## config.mk

```make
export PLATFORM = asap7
export DESIGN_NAME = clock_time_keeper
export DESIGN_NICKNAME = d
export VERILOG_FILES = /design/src/rtl/clock_pkg.sv /design/src/rtl/clock_btn_debounce.sv /design/src/rtl/clock_time_keeper.sv
export SDC_FILE = /design/constraint.sdc
export NUM_CORES = 1
export LEC_CHECK = 0
export BUFFER_PORTS_ARGS = -buffer_cell BUFx3_ASAP7_75t_R
export CORE_ASPECT_RATIO = 0.9
export CORE_MARGIN = 2
export CORE_UTILIZATION = 55
export CORNER = TC
export DETAILED_ROUTE_END_ITERATION = 12
export GPL_TIMING_DRIVEN = 1
export PLACE_DENSITY = 0.75
export SLEW_MARGIN = 10
export SYNTH_ARGS = -nofsm -noshare
export SYNTH_HDL_FRONTEND = slang
export SYNTH_SLANG_ARGS = --single-unit
```

## constraint.sdc

```tcl
# times in ps, capacitances in fF
create_clock -name fpga_clk -period 700 [get_ports fpga_clk]
set_input_delay 35 -clock fpga_clk [delete_from_list [all_inputs] [get_ports fpga_clk]]
set_output_delay 35 -clock fpga_clk [all_outputs]
set_load 5 [all_outputs]
```

## src/rtl/clock_pkg.sv

```systemverilog
// Shared types and constants for the digital clock timekeeping core.
// Holds the mode encoding, BCD limits and the per-digit BCD increment helper.
package clock_pkg;

  typedef enum logic [1:0] {
    RUN      = 2'd0,
    SET_HOUR = 2'd1,
    SET_MIN  = 2'd2
  } mode_e;

  localparam logic [7:0] HOUR_MAX = 8'h23;
  localparam logic [7:0] MIN_MAX  = 8'h59;
  localparam logic [7:0] SEC_MAX  = 8'h59;

  localparam int DEBOUNCE_DEFAULT = 500000;

  // Wraps to 00 at the limit; otherwise units 9->0 bumps the tens digit.
  function automatic logic [7:0] bcd_inc(input logic [7:0] val, input logic [7:0] max);
    if (val == max)        return 8'h00;
    if (val[3:0] == 4'd9)  return {val[7:4] + 4'd1, 4'd0};
    return {val[7:4], val[3:0] + 4'd1};
  endfunction

endpackage

```

## src/rtl/clock_btn_debounce.sv

```systemverilog
// Button conditioner: 2-flop synchronizer, stability counter and a
// one-cycle press pulse on each accepted rising edge of the level.
module clock_btn_debounce #(
  parameter int DEBOUNCE_CYCLES = 500000
) (
  input  logic fpga_clk,
  input  logic rstn,
  input  logic i_btn,
  output logic o_press
);

  localparam int CW = $clog2(DEBOUNCE_CYCLES + 1);

  logic          r_sync1;
  logic          r_sync2;
  logic          r_level;
  logic          r_press;
  logic [CW-1:0] r_cnt;

  // NOTE: sequential state uses non-blocking assignments so every flop
  // samples pre-edge values; blocking here would collapse the synchronizer.
  always_ff @(posedge fpga_clk or negedge rstn) begin
    if (!rstn) begin
      r_sync1 <= 1'b0;
      r_sync2 <= 1'b0;
      r_level <= 1'b0;
      r_press <= 1'b0;
      r_cnt   <= '0;
    end else begin
      r_sync1 <= i_btn;
      r_sync2 <= r_sync1;
      r_press <= 1'b0;
      // Any cycle where the synchronized level agrees restarts the window.
      if (r_sync2 == r_level) begin
        r_cnt <= '0;
      end else if (r_cnt == CW'(DEBOUNCE_CYCLES - 1)) begin
        r_cnt   <= '0;
        r_level <= r_sync2;
        r_press <= r_sync2;
      end else begin
        r_cnt <= r_cnt + CW'(1);
      end
    end
  end

  assign o_press = r_press;

endmodule

```

## src/rtl/clock_time_keeper.sv

```systemverilog
// BCD hours/minutes/seconds counter with a three-state button-driven
// setting FSM; all outputs come straight from registers.
module clock_time_keeper
  import clock_pkg::*;
#(
  parameter int DEBOUNCE_CYCLES = DEBOUNCE_DEFAULT
) (
  input  logic       fpga_clk,
  input  logic       rstn,
  input  logic       sec_tick,
  input  logic       btn_mode,
  input  logic       btn_inc,
  output logic [7:0] hour_bcd,
  output logic [7:0] min_bcd,
  output logic [7:0] sec_bcd,
  output logic [1:0] set_mode
);

  logic       w_mode_press;
  logic       w_inc_press;
  mode_e      r_state,  w_state_nxt;
  logic [7:0] r_hour,   w_hour_nxt;
  logic [7:0] r_min,    w_min_nxt;
  logic [7:0] r_sec,    w_sec_nxt;

  clock_btn_debounce #(.DEBOUNCE_CYCLES(DEBOUNCE_CYCLES)) u_db_mode (
    .fpga_clk (fpga_clk),
    .rstn     (rstn),
    .i_btn    (btn_mode),
    .o_press  (w_mode_press)
  );

  clock_btn_debounce #(.DEBOUNCE_CYCLES(DEBOUNCE_CYCLES)) u_db_inc (
    .fpga_clk (fpga_clk),
    .rstn     (rstn),
    .i_btn    (btn_inc),
    .o_press  (w_inc_press)
  );

  always_ff @(posedge fpga_clk or negedge rstn) begin
    if (!rstn) begin
      r_state <= RUN;
      r_hour  <= 8'h00;
      r_min   <= 8'h00;
      r_sec   <= 8'h00;
    end else begin
      r_state <= w_state_nxt;
      r_hour  <= w_hour_nxt;
      r_min   <= w_min_nxt;
      r_sec   <= w_sec_nxt;
    end
  end

  // NOTE: every combinational output is defaulted first so no path leaves
  // a variable unassigned, which would otherwise infer a latch.
  always_comb begin
    w_state_nxt = r_state;
    w_hour_nxt  = r_hour;
    w_min_nxt   = r_min;
    w_sec_nxt   = r_sec;
    case (r_state)
      RUN: begin
        if (w_mode_press) w_state_nxt = SET_HOUR;
        if (sec_tick) begin
          w_sec_nxt = bcd_inc(r_sec, SEC_MAX);
          if (r_sec == SEC_MAX) begin
            w_min_nxt = bcd_inc(r_min, MIN_MAX);
            if (r_min == MIN_MAX) w_hour_nxt = bcd_inc(r_hour, HOUR_MAX);
          end
        end
      end
      SET_HOUR: begin
        if (w_mode_press)     w_state_nxt = SET_MIN;
        else if (w_inc_press) w_hour_nxt  = bcd_inc(r_hour, HOUR_MAX);
      end
      SET_MIN: begin
        // Leaving set mode restarts the minute; a coincident tick is dropped.
        if (w_mode_press) begin
          w_state_nxt = RUN;
          w_sec_nxt   = 8'h00;
        end else if (w_inc_press) begin
          w_min_nxt = bcd_inc(r_min, MIN_MAX);
        end
      end
      default: w_state_nxt = RUN;
    endcase
  end

  assign hour_bcd = r_hour;
  assign min_bcd  = r_min;
  assign sec_bcd  = r_sec;
  assign set_mode = r_state;

endmodule

```

* Word level (Yosys, flattened, before mapping)
Cells that the tools add are included.
** Operators by class
- Add/subtract/negate cells :: 8
- Muxes and demuxes :: 83
- Reductions and logical operators :: 12
- Bitwise logic cells :: 2
- Equality and inequality tests :: 27
** Operators by type and width (count)
- 8-bit 2-to-1 mux :: 27
- 19-bit 2-to-1 mux :: 4
- 8-bit one-hot mux with 2 select lines :: 3
- 1-bit 2-to-1 mux :: 45
- 19-bit by 1-bit adder with 19-bit output (second input constant) :: 2
- 19-bit == test (second input constant) :: 2
- 4-bit by 1-bit adder with 4-bit output (second input constant) :: 6
- 8-bit by 7-bit == test with 1-bit output (second input constant) :: 2
- 3-bit != test (second input constant) :: 5
- 4-bit == test (second input constant) :: 3
- 2-bit by 1-bit != test with 1-bit output (second input constant) :: 5
- 2-bit != test (second input constant) :: 5
- 8-bit by 6-bit == test with 1-bit output (second input constant) :: 1
- 8-bit AND reduction :: 1
- 7-bit AND reduction :: 1
- 2-bit 2-to-1 mux :: 3
- 2-bit one-hot mux with 3 select lines :: 1
- 3-bit AND reduction :: 2
- 6-bit AND reduction :: 1
- 5-bit AND reduction :: 1
- 2-bit AND reduction :: 2
- 4-bit AND reduction :: 1
- 2-bit nonzero test :: 2
- 1-bit == test :: 2
- 4 further kinds :: 5
** Storage, ports and cells
- Bits of input ports :: 5
- Flip-flop bits (word level) :: 72
- Output and inout bits :: 26

* Logic depth before layout (Yosys ltp)
Gate-level depths: netlist of run 1.
- Word-level depth :: 17
- Depth in mapped cells :: 7
- Gate-level depth less buffers :: 5

* By module
Synthesis of run 1 repeated with hierarchy kept, for this count alone.
** Unflattened totals
- Cell total of the unflattened synthesis :: 408
- Area total of the unflattened synthesis :: 59.501 um^2
** By module, submodules not included
- clock_btn_debounce :: seq. area each 8.719 um^2, instances 2, area each 17.583 um^2, cells an instance 117
- clock_time_keeper :: seq. area each 9.856 um^2, instances 1, area each 24.334 um^2, cells an instance 174

* Worst setup path after synthesis of run 1
No wires, ideal clock.
- Kind :: reg-to-reg
- Start :: register u_db_mode.r_cnt[0]
- End :: register u_db_mode.r_cnt[16]
- Period minus slack after synthesis :: 321.9 ps
- Path slack :: 378.1 ps
- Arrival :: 303.4 ps
- Path buffers :: 2
- Cell stages (with the launch flop) :: 8
- Setup time :: 18.5 ps
- Cells stage by stage :: DFFASRHQNx1 OR4x1 BUFx3 OR4x1 BUFx3 OR4x1 XOR2x2 AND2x4
** On the way
- Word-level cells in the longest chain between the ends :: 3
- Elaborated cells on any way between the ends :: 4
- Classes of those cells :: add/sub (1); eq/ne (1); mux (2)
** RTL lines
- start, declared :: line clock_btn_debounce.sv:18 : logic [CW-1:0] r_cnt;
- start signal, assigned :: line clock_btn_debounce.sv:41 : r_cnt <= r_cnt + CW'(1);
- 19-bit by 1-bit adder with 19-bit output or 19-bit == test (tied branches) :: line clock_btn_debounce.sv:41, clock_btn_debounce.sv:36
- 19-bit 2-to-1 mux * :: line clock_btn_debounce.sv:36 : end else if (r_cnt == CW'(DEBOUNCE_CYCLES - 1)) begin
- 19-bit 2-to-1 mux * :: line clock_btn_debounce.sv:34 : if (r_sync2 == r_level) begin
Mark *: on every way between the ends. The rest lies on a longest branch, timed or not.
A chain may end at the register's enable or synchronous reset.

* Final worst setup path of run 1
Same ends and word-level chain as after synthesis.

==> results.json, run 1 <==
{
  "status": "finished, final reports clean",
  "p_leak_nw": 46.78,
  "critPathCaptureType": "register",
  "clkTransAtPathRegs_ps": 35,
  "fin_total_pwr_uw": 230.3,
  "synth_area_leader_cell": "DFFASRHQNx1",
  "cts_tree": "built",
  "die_w_um": 14.50,
  "finClkSkew_ps": 5.819,
  "cts-root-buf": "BUFx2",
  "post-dp-hpwl_um": 645.6,
  "grt-ovfl-total": 0,
  "period_needed_ps": 349.7,
  "synthArstFlopShare_pct": 100.0,
  "via_per_inst": 6.576,
  "seq_power_share_pct": 41.1,
  "routed_wl_um": 878,
  "synth_common_cells": "DFFASRHQNx1 (72), AND3x1 (43), INVx1 (37), NAND2x1 (29), OR3x1 (20)",
  "crit_slowest_cell": "DFFASRHQNx1",
  "synth_cells": 360,
  "wl_m4_um": 66,
  "drive_above_1_share_pct": 25.00,
  "ys.flop_type": "DFFASRHQNx1",
  "vias": 3551,
  "wl_m2_um": 377,
  "synth.area.top_cells": "DFFASRHQNx1 (50%), AND3x1 (6.9%), NAND2x1 (4.7%)",
  "ys_types": 31,
  "clkPwrFrac_pct": 36.5,
  "num_io_pins": 31,
  "ys_ff_latch": 72,
  "firstDrtPassIters": 3,
  "crit_family": "simple AND/OR/NAND/NOR gates",
  "die_h_um": 13.45,
  "initial_core_util_pct": 57.01,
  "synth_area_per_cell_um2": 0.1515,
  "hold_viol_final": 0,
  "dieArea_um2": 194.9,
  "hp-class": "input port to asynchronous set/reset pin",
  "switchingPower_uw": 78.31,
  "p_per_area_nw_per_um2": 3620,
  "synth_warnings": 1,
  "final_net_count": 472,
  "gp_congestion": 0.5279,
  "cpPeakStageDelay_ps": 84,
  "switching_share_pct": 34.01,
  "num_rows": 34,
  "yosysMostFrequentCell": "DFFASRHQNx1",
  "path_buf_inv": 0,
  "grt_first_pass_wirelength_mm": 1.501,
  "seq_area_frac_synth_pct": 50.04,
  "setup_viol": 0,
  "critPathKind": "register to register",
  "grt_setup_unrepaired": "no",
  "yosysTopAreaCellShare_pct": 50.04,
  "totalNegativeSetupSlack_ps": 0,
  "numClockSinks": 72,
  "combPwrFrac_pct": 22.3,
  "fp.coreArea_um2": 95.67,
  "h-tree-depth": 3,
  "synthToLayoutAreaGrowth_pct": 16.63,
  "final.period_utilization_pct": 49.96,
  "drc": 0,
  "slew_violations": 0,
  "worst_pin_slew_ps": 240.3,
  "fmax_mhz": 2859,
  "grt.total_usage_pct": 5.616,
  "p_int_uw": 151.9,
  "timing.critical_path.mode_cell": "OR4x1",
  "crit_fanout": 9,
  "critical_path_required_ps": 746,
  "cts_buffer_depth": 2,
  "arrival_ps": 396,
  "max_slew_margin_pct": 24.90,
  "m3_length_um": 415,
  "antennaDiodeCount": 0,
  "cts_buffers": 9,
  "io_buffers": 30,
  "drv_cap": 0,
  "startpoint_type": "register",
  "path_cells": "OR4x1, OR4x1, OR4x1, XOR2x2, AND2x4",
  "wl_per_cell_um": 1.626,
  "postRouteAntennaNets": 0,
  "clkLatencyLatePin_ps": 62,
  "vdd_ir_drop_max_v": 0.002648,
  "drt_iter0_drc": 59,
  "grt_pass1_vias": 3288,
  "grt_start_max_net_pins": 73,
  "synth_area_um2": 54.54
}
[state kept, by name, summed over array words and instances, names as in the netlist, 2 cells and up]
signal	count
min_bcd	8
sec_bcd	8
set_mode	2
u_db_inc.r_cnt	19
u_db_mode.r_cnt	19
hour_bcd	8
[kinds of logic (layout without fill, tap and decap cells)]
family | Yosys count | in the layout | synth area share, %
compound gates | 51 | 51 | 10.88
flops | 72 | 72 | 50.04
xor+xnor | 19 | 19 | 5.587
buf+inv | 49 | 90 | 4.705
simple gates | 168 | 168 | 28.71
other cells | 1 | 72 | 0.08019
[power groups by stage]
| stage | Sequential (mW) | Combinational, mW | Clock, mW |
|---|---|---|---|
| after global routing | 0.0953 | 0.0543 | 0.0892 |
| after floorplan | 0.0951 | 0.0387 | 0 |
| after detailed placement | 0.0976 | 0.0507 | 0 |
| final | 0.0947 | 0.0514 | 0.0841 |
| after CTS | 0.0946 | 0.0515 | 0.0856 |
| after global placement | 0.0973 | 0.0505 | 0 |
[worst paths after layout]
path                       cells past startpoint                          from                       endpoint  slack, ps
max                                            5  u_db_mode.r_cnt[0]$_DFF_PN0_  u_db_mode.r_cnt[16]$_DFF_PN0_        350
min                                            2                          rstn        hour_bcd[7]$_DFFE_PN0P_          6
max reg2reg                                    5  u_db_mode.r_cnt[0]$_DFF_PN0_  u_db_mode.r_cnt[16]$_DFF_PN0_        350
min reg2reg                                    1    u_db_inc.r_sync1$_DFF_PN0_     u_db_inc.r_sync2$_DFF_PN0_         45
max in group asynchronous                      2                          rstn   u_db_inc.r_cnt[11]$_DFF_PN0_        624
min in group fpga_clk                          4                      sec_tick         sec_bcd[0]$_DFFE_PN0P_         14
[through the flow]
| step | cell area (um^2) | utilization (%) | hold WS [ps] | std cells | setup slack, ps |
|---|---|---|---|---|---|
| global route | 63.61 | 66.49 | 10.71 | 540 | 345.3 |
| CTS | 63.54 | 66.41 | 5.204 | 539 | 352.7 |
| finish | 63.61 | 66.49 | 6.439 | 540 | 350.3 |
| floorplan | 57.65 | - | 13.84 | 431 | 378.1 |
| detailed placement | 61.31 | 64.08 | 39.14 | 517 | 360.6 |
| global placement | 61.31 | 64.08 | 39.11 | 517 | 366.2 |
[cell usage in the layout, fill, tap and decap left out, types with 2 or more instances in the layout]
cell type | netlist | routed
NOR3x1 | 2 | 2
OR4x1 | 14 | 14
AO221x1 | 3 | 3
OR3x1 | 20 | 20
OA31x2 | 2 | 2
BUFx3 | 5 | 30
BUFx2 | 7 | 18
AO21x1 | 13 | 13
DFFASRHQNx1 | 72 | 72
AND5x1 | 3 | 3
BUFx10 | 0 | 4
AND3x1 | 43 | 43
OA21x2 | 7 | 7
OR5x1 | 6 | 6
OA211x2 | 5 | 5
XOR2x2 | 11 | 11
AOI21x1 | 5 | 5
INVx1 | 37 | 37
NAND2x1 | 29 | 29
NOR2x1 | 9 | 9
TIEHIx1 | 1 | 72
AND2x4 | 2 | 2
OAI21x1 | 12 | 12
AND4x1 | 10 | 10
OAI22x1 | 2 | 2
XNOR2x2 | 8 | 8
AND2x2 | 15 | 15
OR2x2 | 13 | 13
[layer usage]
layer / part of all wire [%] / vias up / GRT usage, %
M7: 0 / - / 0
M4: 7.5 / 23 / 1.387
M5: 2.2 / 0 / 1.625
M1: - / 1387 / -
M3: 47 / 144 / 10.74
M2: 43 / 1997 / 13.68
M6: 0 / 0 / 0
[timing repair]
action	4_1_cts	5_1_grt
gates resized for setup	0	0
hold buffers	6	1
endpoints found under the setup margin	0	0
endpoints found under the hold margin	2	2
setup buffers	0	0
[final cells by class]
| cell class | instances | area [um^2] |
|---|---|---|
| multi-input combinational | 238 | 24.64 |
| fill | 486 | 32.06 |
| inverter | 37 | 1.618 |
| tap | 68 | 1.983 |
| tie | 72 | 3.149 |
| timing repair buffer | 37 | 3.135 |
| clock buffer | 16 | 1.793 |
| sequential | 72 | 27.29 |
[worst reg2reg max path: stages, from the launching register on]
cell	delay [ps]
DFFASRHQNx1	84
OR4x1	67
OR4x1	69
OR4x1	57
XOR2x2	40
AND2x4	18
(Power assumes the default switching activity.)
==> run 2, diff against run 1 <==
Settings changed: CORE_UTILIZATION 55 to 54, PLACE_DENSITY 0.75 to 0.76.
Clock period 700 ps to 320 ps, I/O delays scaled along.
==> results.json, run 2 (synthesis results as in run 1) <==
{
  "crit_fanout": 5,
  "clkTransAtPathRegs_ps": 38,
  "hold_viol_final": 0,
  "fin_total_pwr_uw": 478.6,
  "dieArea_um2": 197.5,
  "initial_core_util_pct": 56.43,
  "hp-class": "input port to asynchronous set/reset pin",
  "num_rows": 34,
  "critPathCaptureType": "register",
  "final_net_count": 493,
  "grt.total_usage_pct": 5.909,
  "fmax_mhz": 3273,
  "grt.busiest_layer": "M2",
  "switchingPower_uw": 178.7,
  "p_leak_nw": 49.53,
  "finClkSkew_ps": 6.198,
  "clkLatencyLatePin_ps": 65,
  "setup_viol": 0,
  "cts_buffer_depth": 2,
  "holdWs_ps": 6.425,
  "cts_buffers": 9,
  "grt-ovfl-total": 0,
  "die_w_um": 14.59,
  "clkPwrFrac_pct": 32.2,
  "cts_resized": 0,
  "final_cell_mix": "DFFASRHQNx1 (72), TIEHIx1 (72), BUFx3 (47), AND3x1 (43), INVx1 (37)",
  "grt_start_max_net_pins": 73,
  "firstDrtPassIters": 3,
  "p_int_uw": 299.8,
  "die_h_um": 13.53,
  "grt_setup_unrepaired": "no",
  "largestRegisters": "u_db_inc.r_cnt: 19 flops, u_db_mode.r_cnt: 19 flops",
  "grt.m2_usage_pct": 14.02,
  "crit_start": "u_db_mode.r_cnt[5]$_DFF_PN0_",
  "gp_congestion": 0.5222,
  "numClockSinks": 72,
  "final.period_utilization_pct": 95.47,
  "num_io_pins": 31,
  "critical_path_required_ps": 368,
  "wl_per_cell_um": 1.696,
  "grt_use_m3_pct": 11.76,
  "drv_cap": 0,
  "routed_wl_um": 950,
  "io_buffers": 30,
  "postRouteAntennaNets": 0,
  "p_per_area_nw_per_um2": 7365,
  "worst_pin_slew_ps": 239.2,
  "cts-root-buf": "BUFx2",
  "status": "finished, final reports clean",
  "arrival_ps": 354,
  "cts_tree": "built",
  "combPwrFrac_pct": 25.5,
  "antennaDiodeCount": 0,
  "slew_violations": 0,
  "grt_use_m4_pct": 1.981,
  "seq_power_share_pct": 42.4,
  "vdd_ir_drop_max_v": 0.005991,
  "worst-r2r-setup-slack_ps": 14,
  "grt_first_pass_wirelength_mm": 1.569,
  "fillers": 491,
  "startpoint_type": "register",
  "h-tree-depth": 3,
  "rr_startpoint": "u_db_mode.r_cnt[5]$_DFF_PN0_",
  "vias": 3733,
  "period_needed_ps": 305.5,
  "grt_pass1_vias": 3367,
  "totalNegativeSetupSlack_ps": 0,
  "critPathKind": "register to register",
  "post-dp-hpwl_um": 700.2,
  "max_slew_margin_pct": 25.24,
  "fp.coreArea_um2": 96.67,
  "drt_iter0_drc": 113,
  "synthToLayoutAreaGrowth_pct": 19.14,
  "drive_above_1_share_pct": 28.05,
  "via_per_inst": 6.666,
  "switching_share_pct": 37.35,
  "drc": 0
}
==> run 2: cell count changes in the layout (fill, tap and decap cells not counted), sizes merged <==
cell,change
INV,+4
BUF,+16
==> run 2: what timing repair did <==
item	in CTS	in global routing
endpoints found under the hold margin	75	8
hold buffers	10	1
setup buffers	0	0
setup endpoints to repair	0	0
==> run 2: routing by layer <==
layer	up-vias	share of wire [%]	wire length, um
M6	0	0	0
M1	1428	-	-
M2	2083	40	377
M4	16	9.3	88
M7	-	0	0
M5	0	1.2	11
M3	206	50	473
==> run 2: power groups by stage <==
stage / logic, mW / registers [mW] / clock network [mW]
after floorplan: 0.0845 / 0.208 / 0
after global placement: 0.119 / 0.209 / 0
after detailed placement: 0.120 / 0.209 / 0
after CTS: 0.122 / 0.203 / 0.156
after global routing: 0.128 / 0.204 / 0.165
final: 0.122 / 0.203 / 0.154
==> run 2: final timing paths <==
path                                                  to  cells after the start
setup / recovery           u_db_mode.r_cnt[18]$_DFF_PN0_                      5
hold / removal                    min_bcd[6]$_DFFE_PN0P_                      3
hold reg to reg              u_db_mode.r_sync2$_DFF_PN0_                      1
setup reg to reg           u_db_mode.r_cnt[18]$_DFF_PN0_                      5
max in group asynchronous    u_db_inc.r_cnt[8]$_DFF_PN0_                      3
min in group fpga_clk             sec_bcd[0]$_DFFE_PN0P_                      5
==> run 2: area by class of cell <==
| class | count | area [um^2] | share of cell area (%) |
|---|---|---|---|
| inverters | 37 | 1.618 | 2.490 |
| multi-input cells | 238 | 24.64 | 37.92 |
| well taps | 68 | 1.983 | 3.051 |
| clock inverters | 4 | 0.3208 | 0.4936 |
| tie cells | 72 | 3.149 | 4.846 |
| clock buffers | 11 | 1.064 | 1.638 |
| flip-flops and latches | 72 | 27.29 | 42.00 |
| repair buffers | 58 | 4.913 | 7.561 |
==> run 2: metrics by stage <==
step / utilization, % / instance area (um^2) / std cells / setup slack (ps)
finish: 67.22 / 64.98 / 560 / 14.49
global route: 67.22 / 64.98 / 560 / 8.176
CTS: 67.15 / 64.91 / 559 / 15.45
detailed placement: 64.96 / 62.80 / 534 / 19.63
global placement: 64.96 / 62.80 / 534 / 25.64
floorplan: - / 57.65 / 431 / 0.1426
==> run 2: critical path, stage by stage, from the launching register on <==
cell	delay, ps
DFFASRHQNx1	81
OR4x1	50
OR4x1	54
OR4x1	48
XOR2x2	36
AND2x2	19
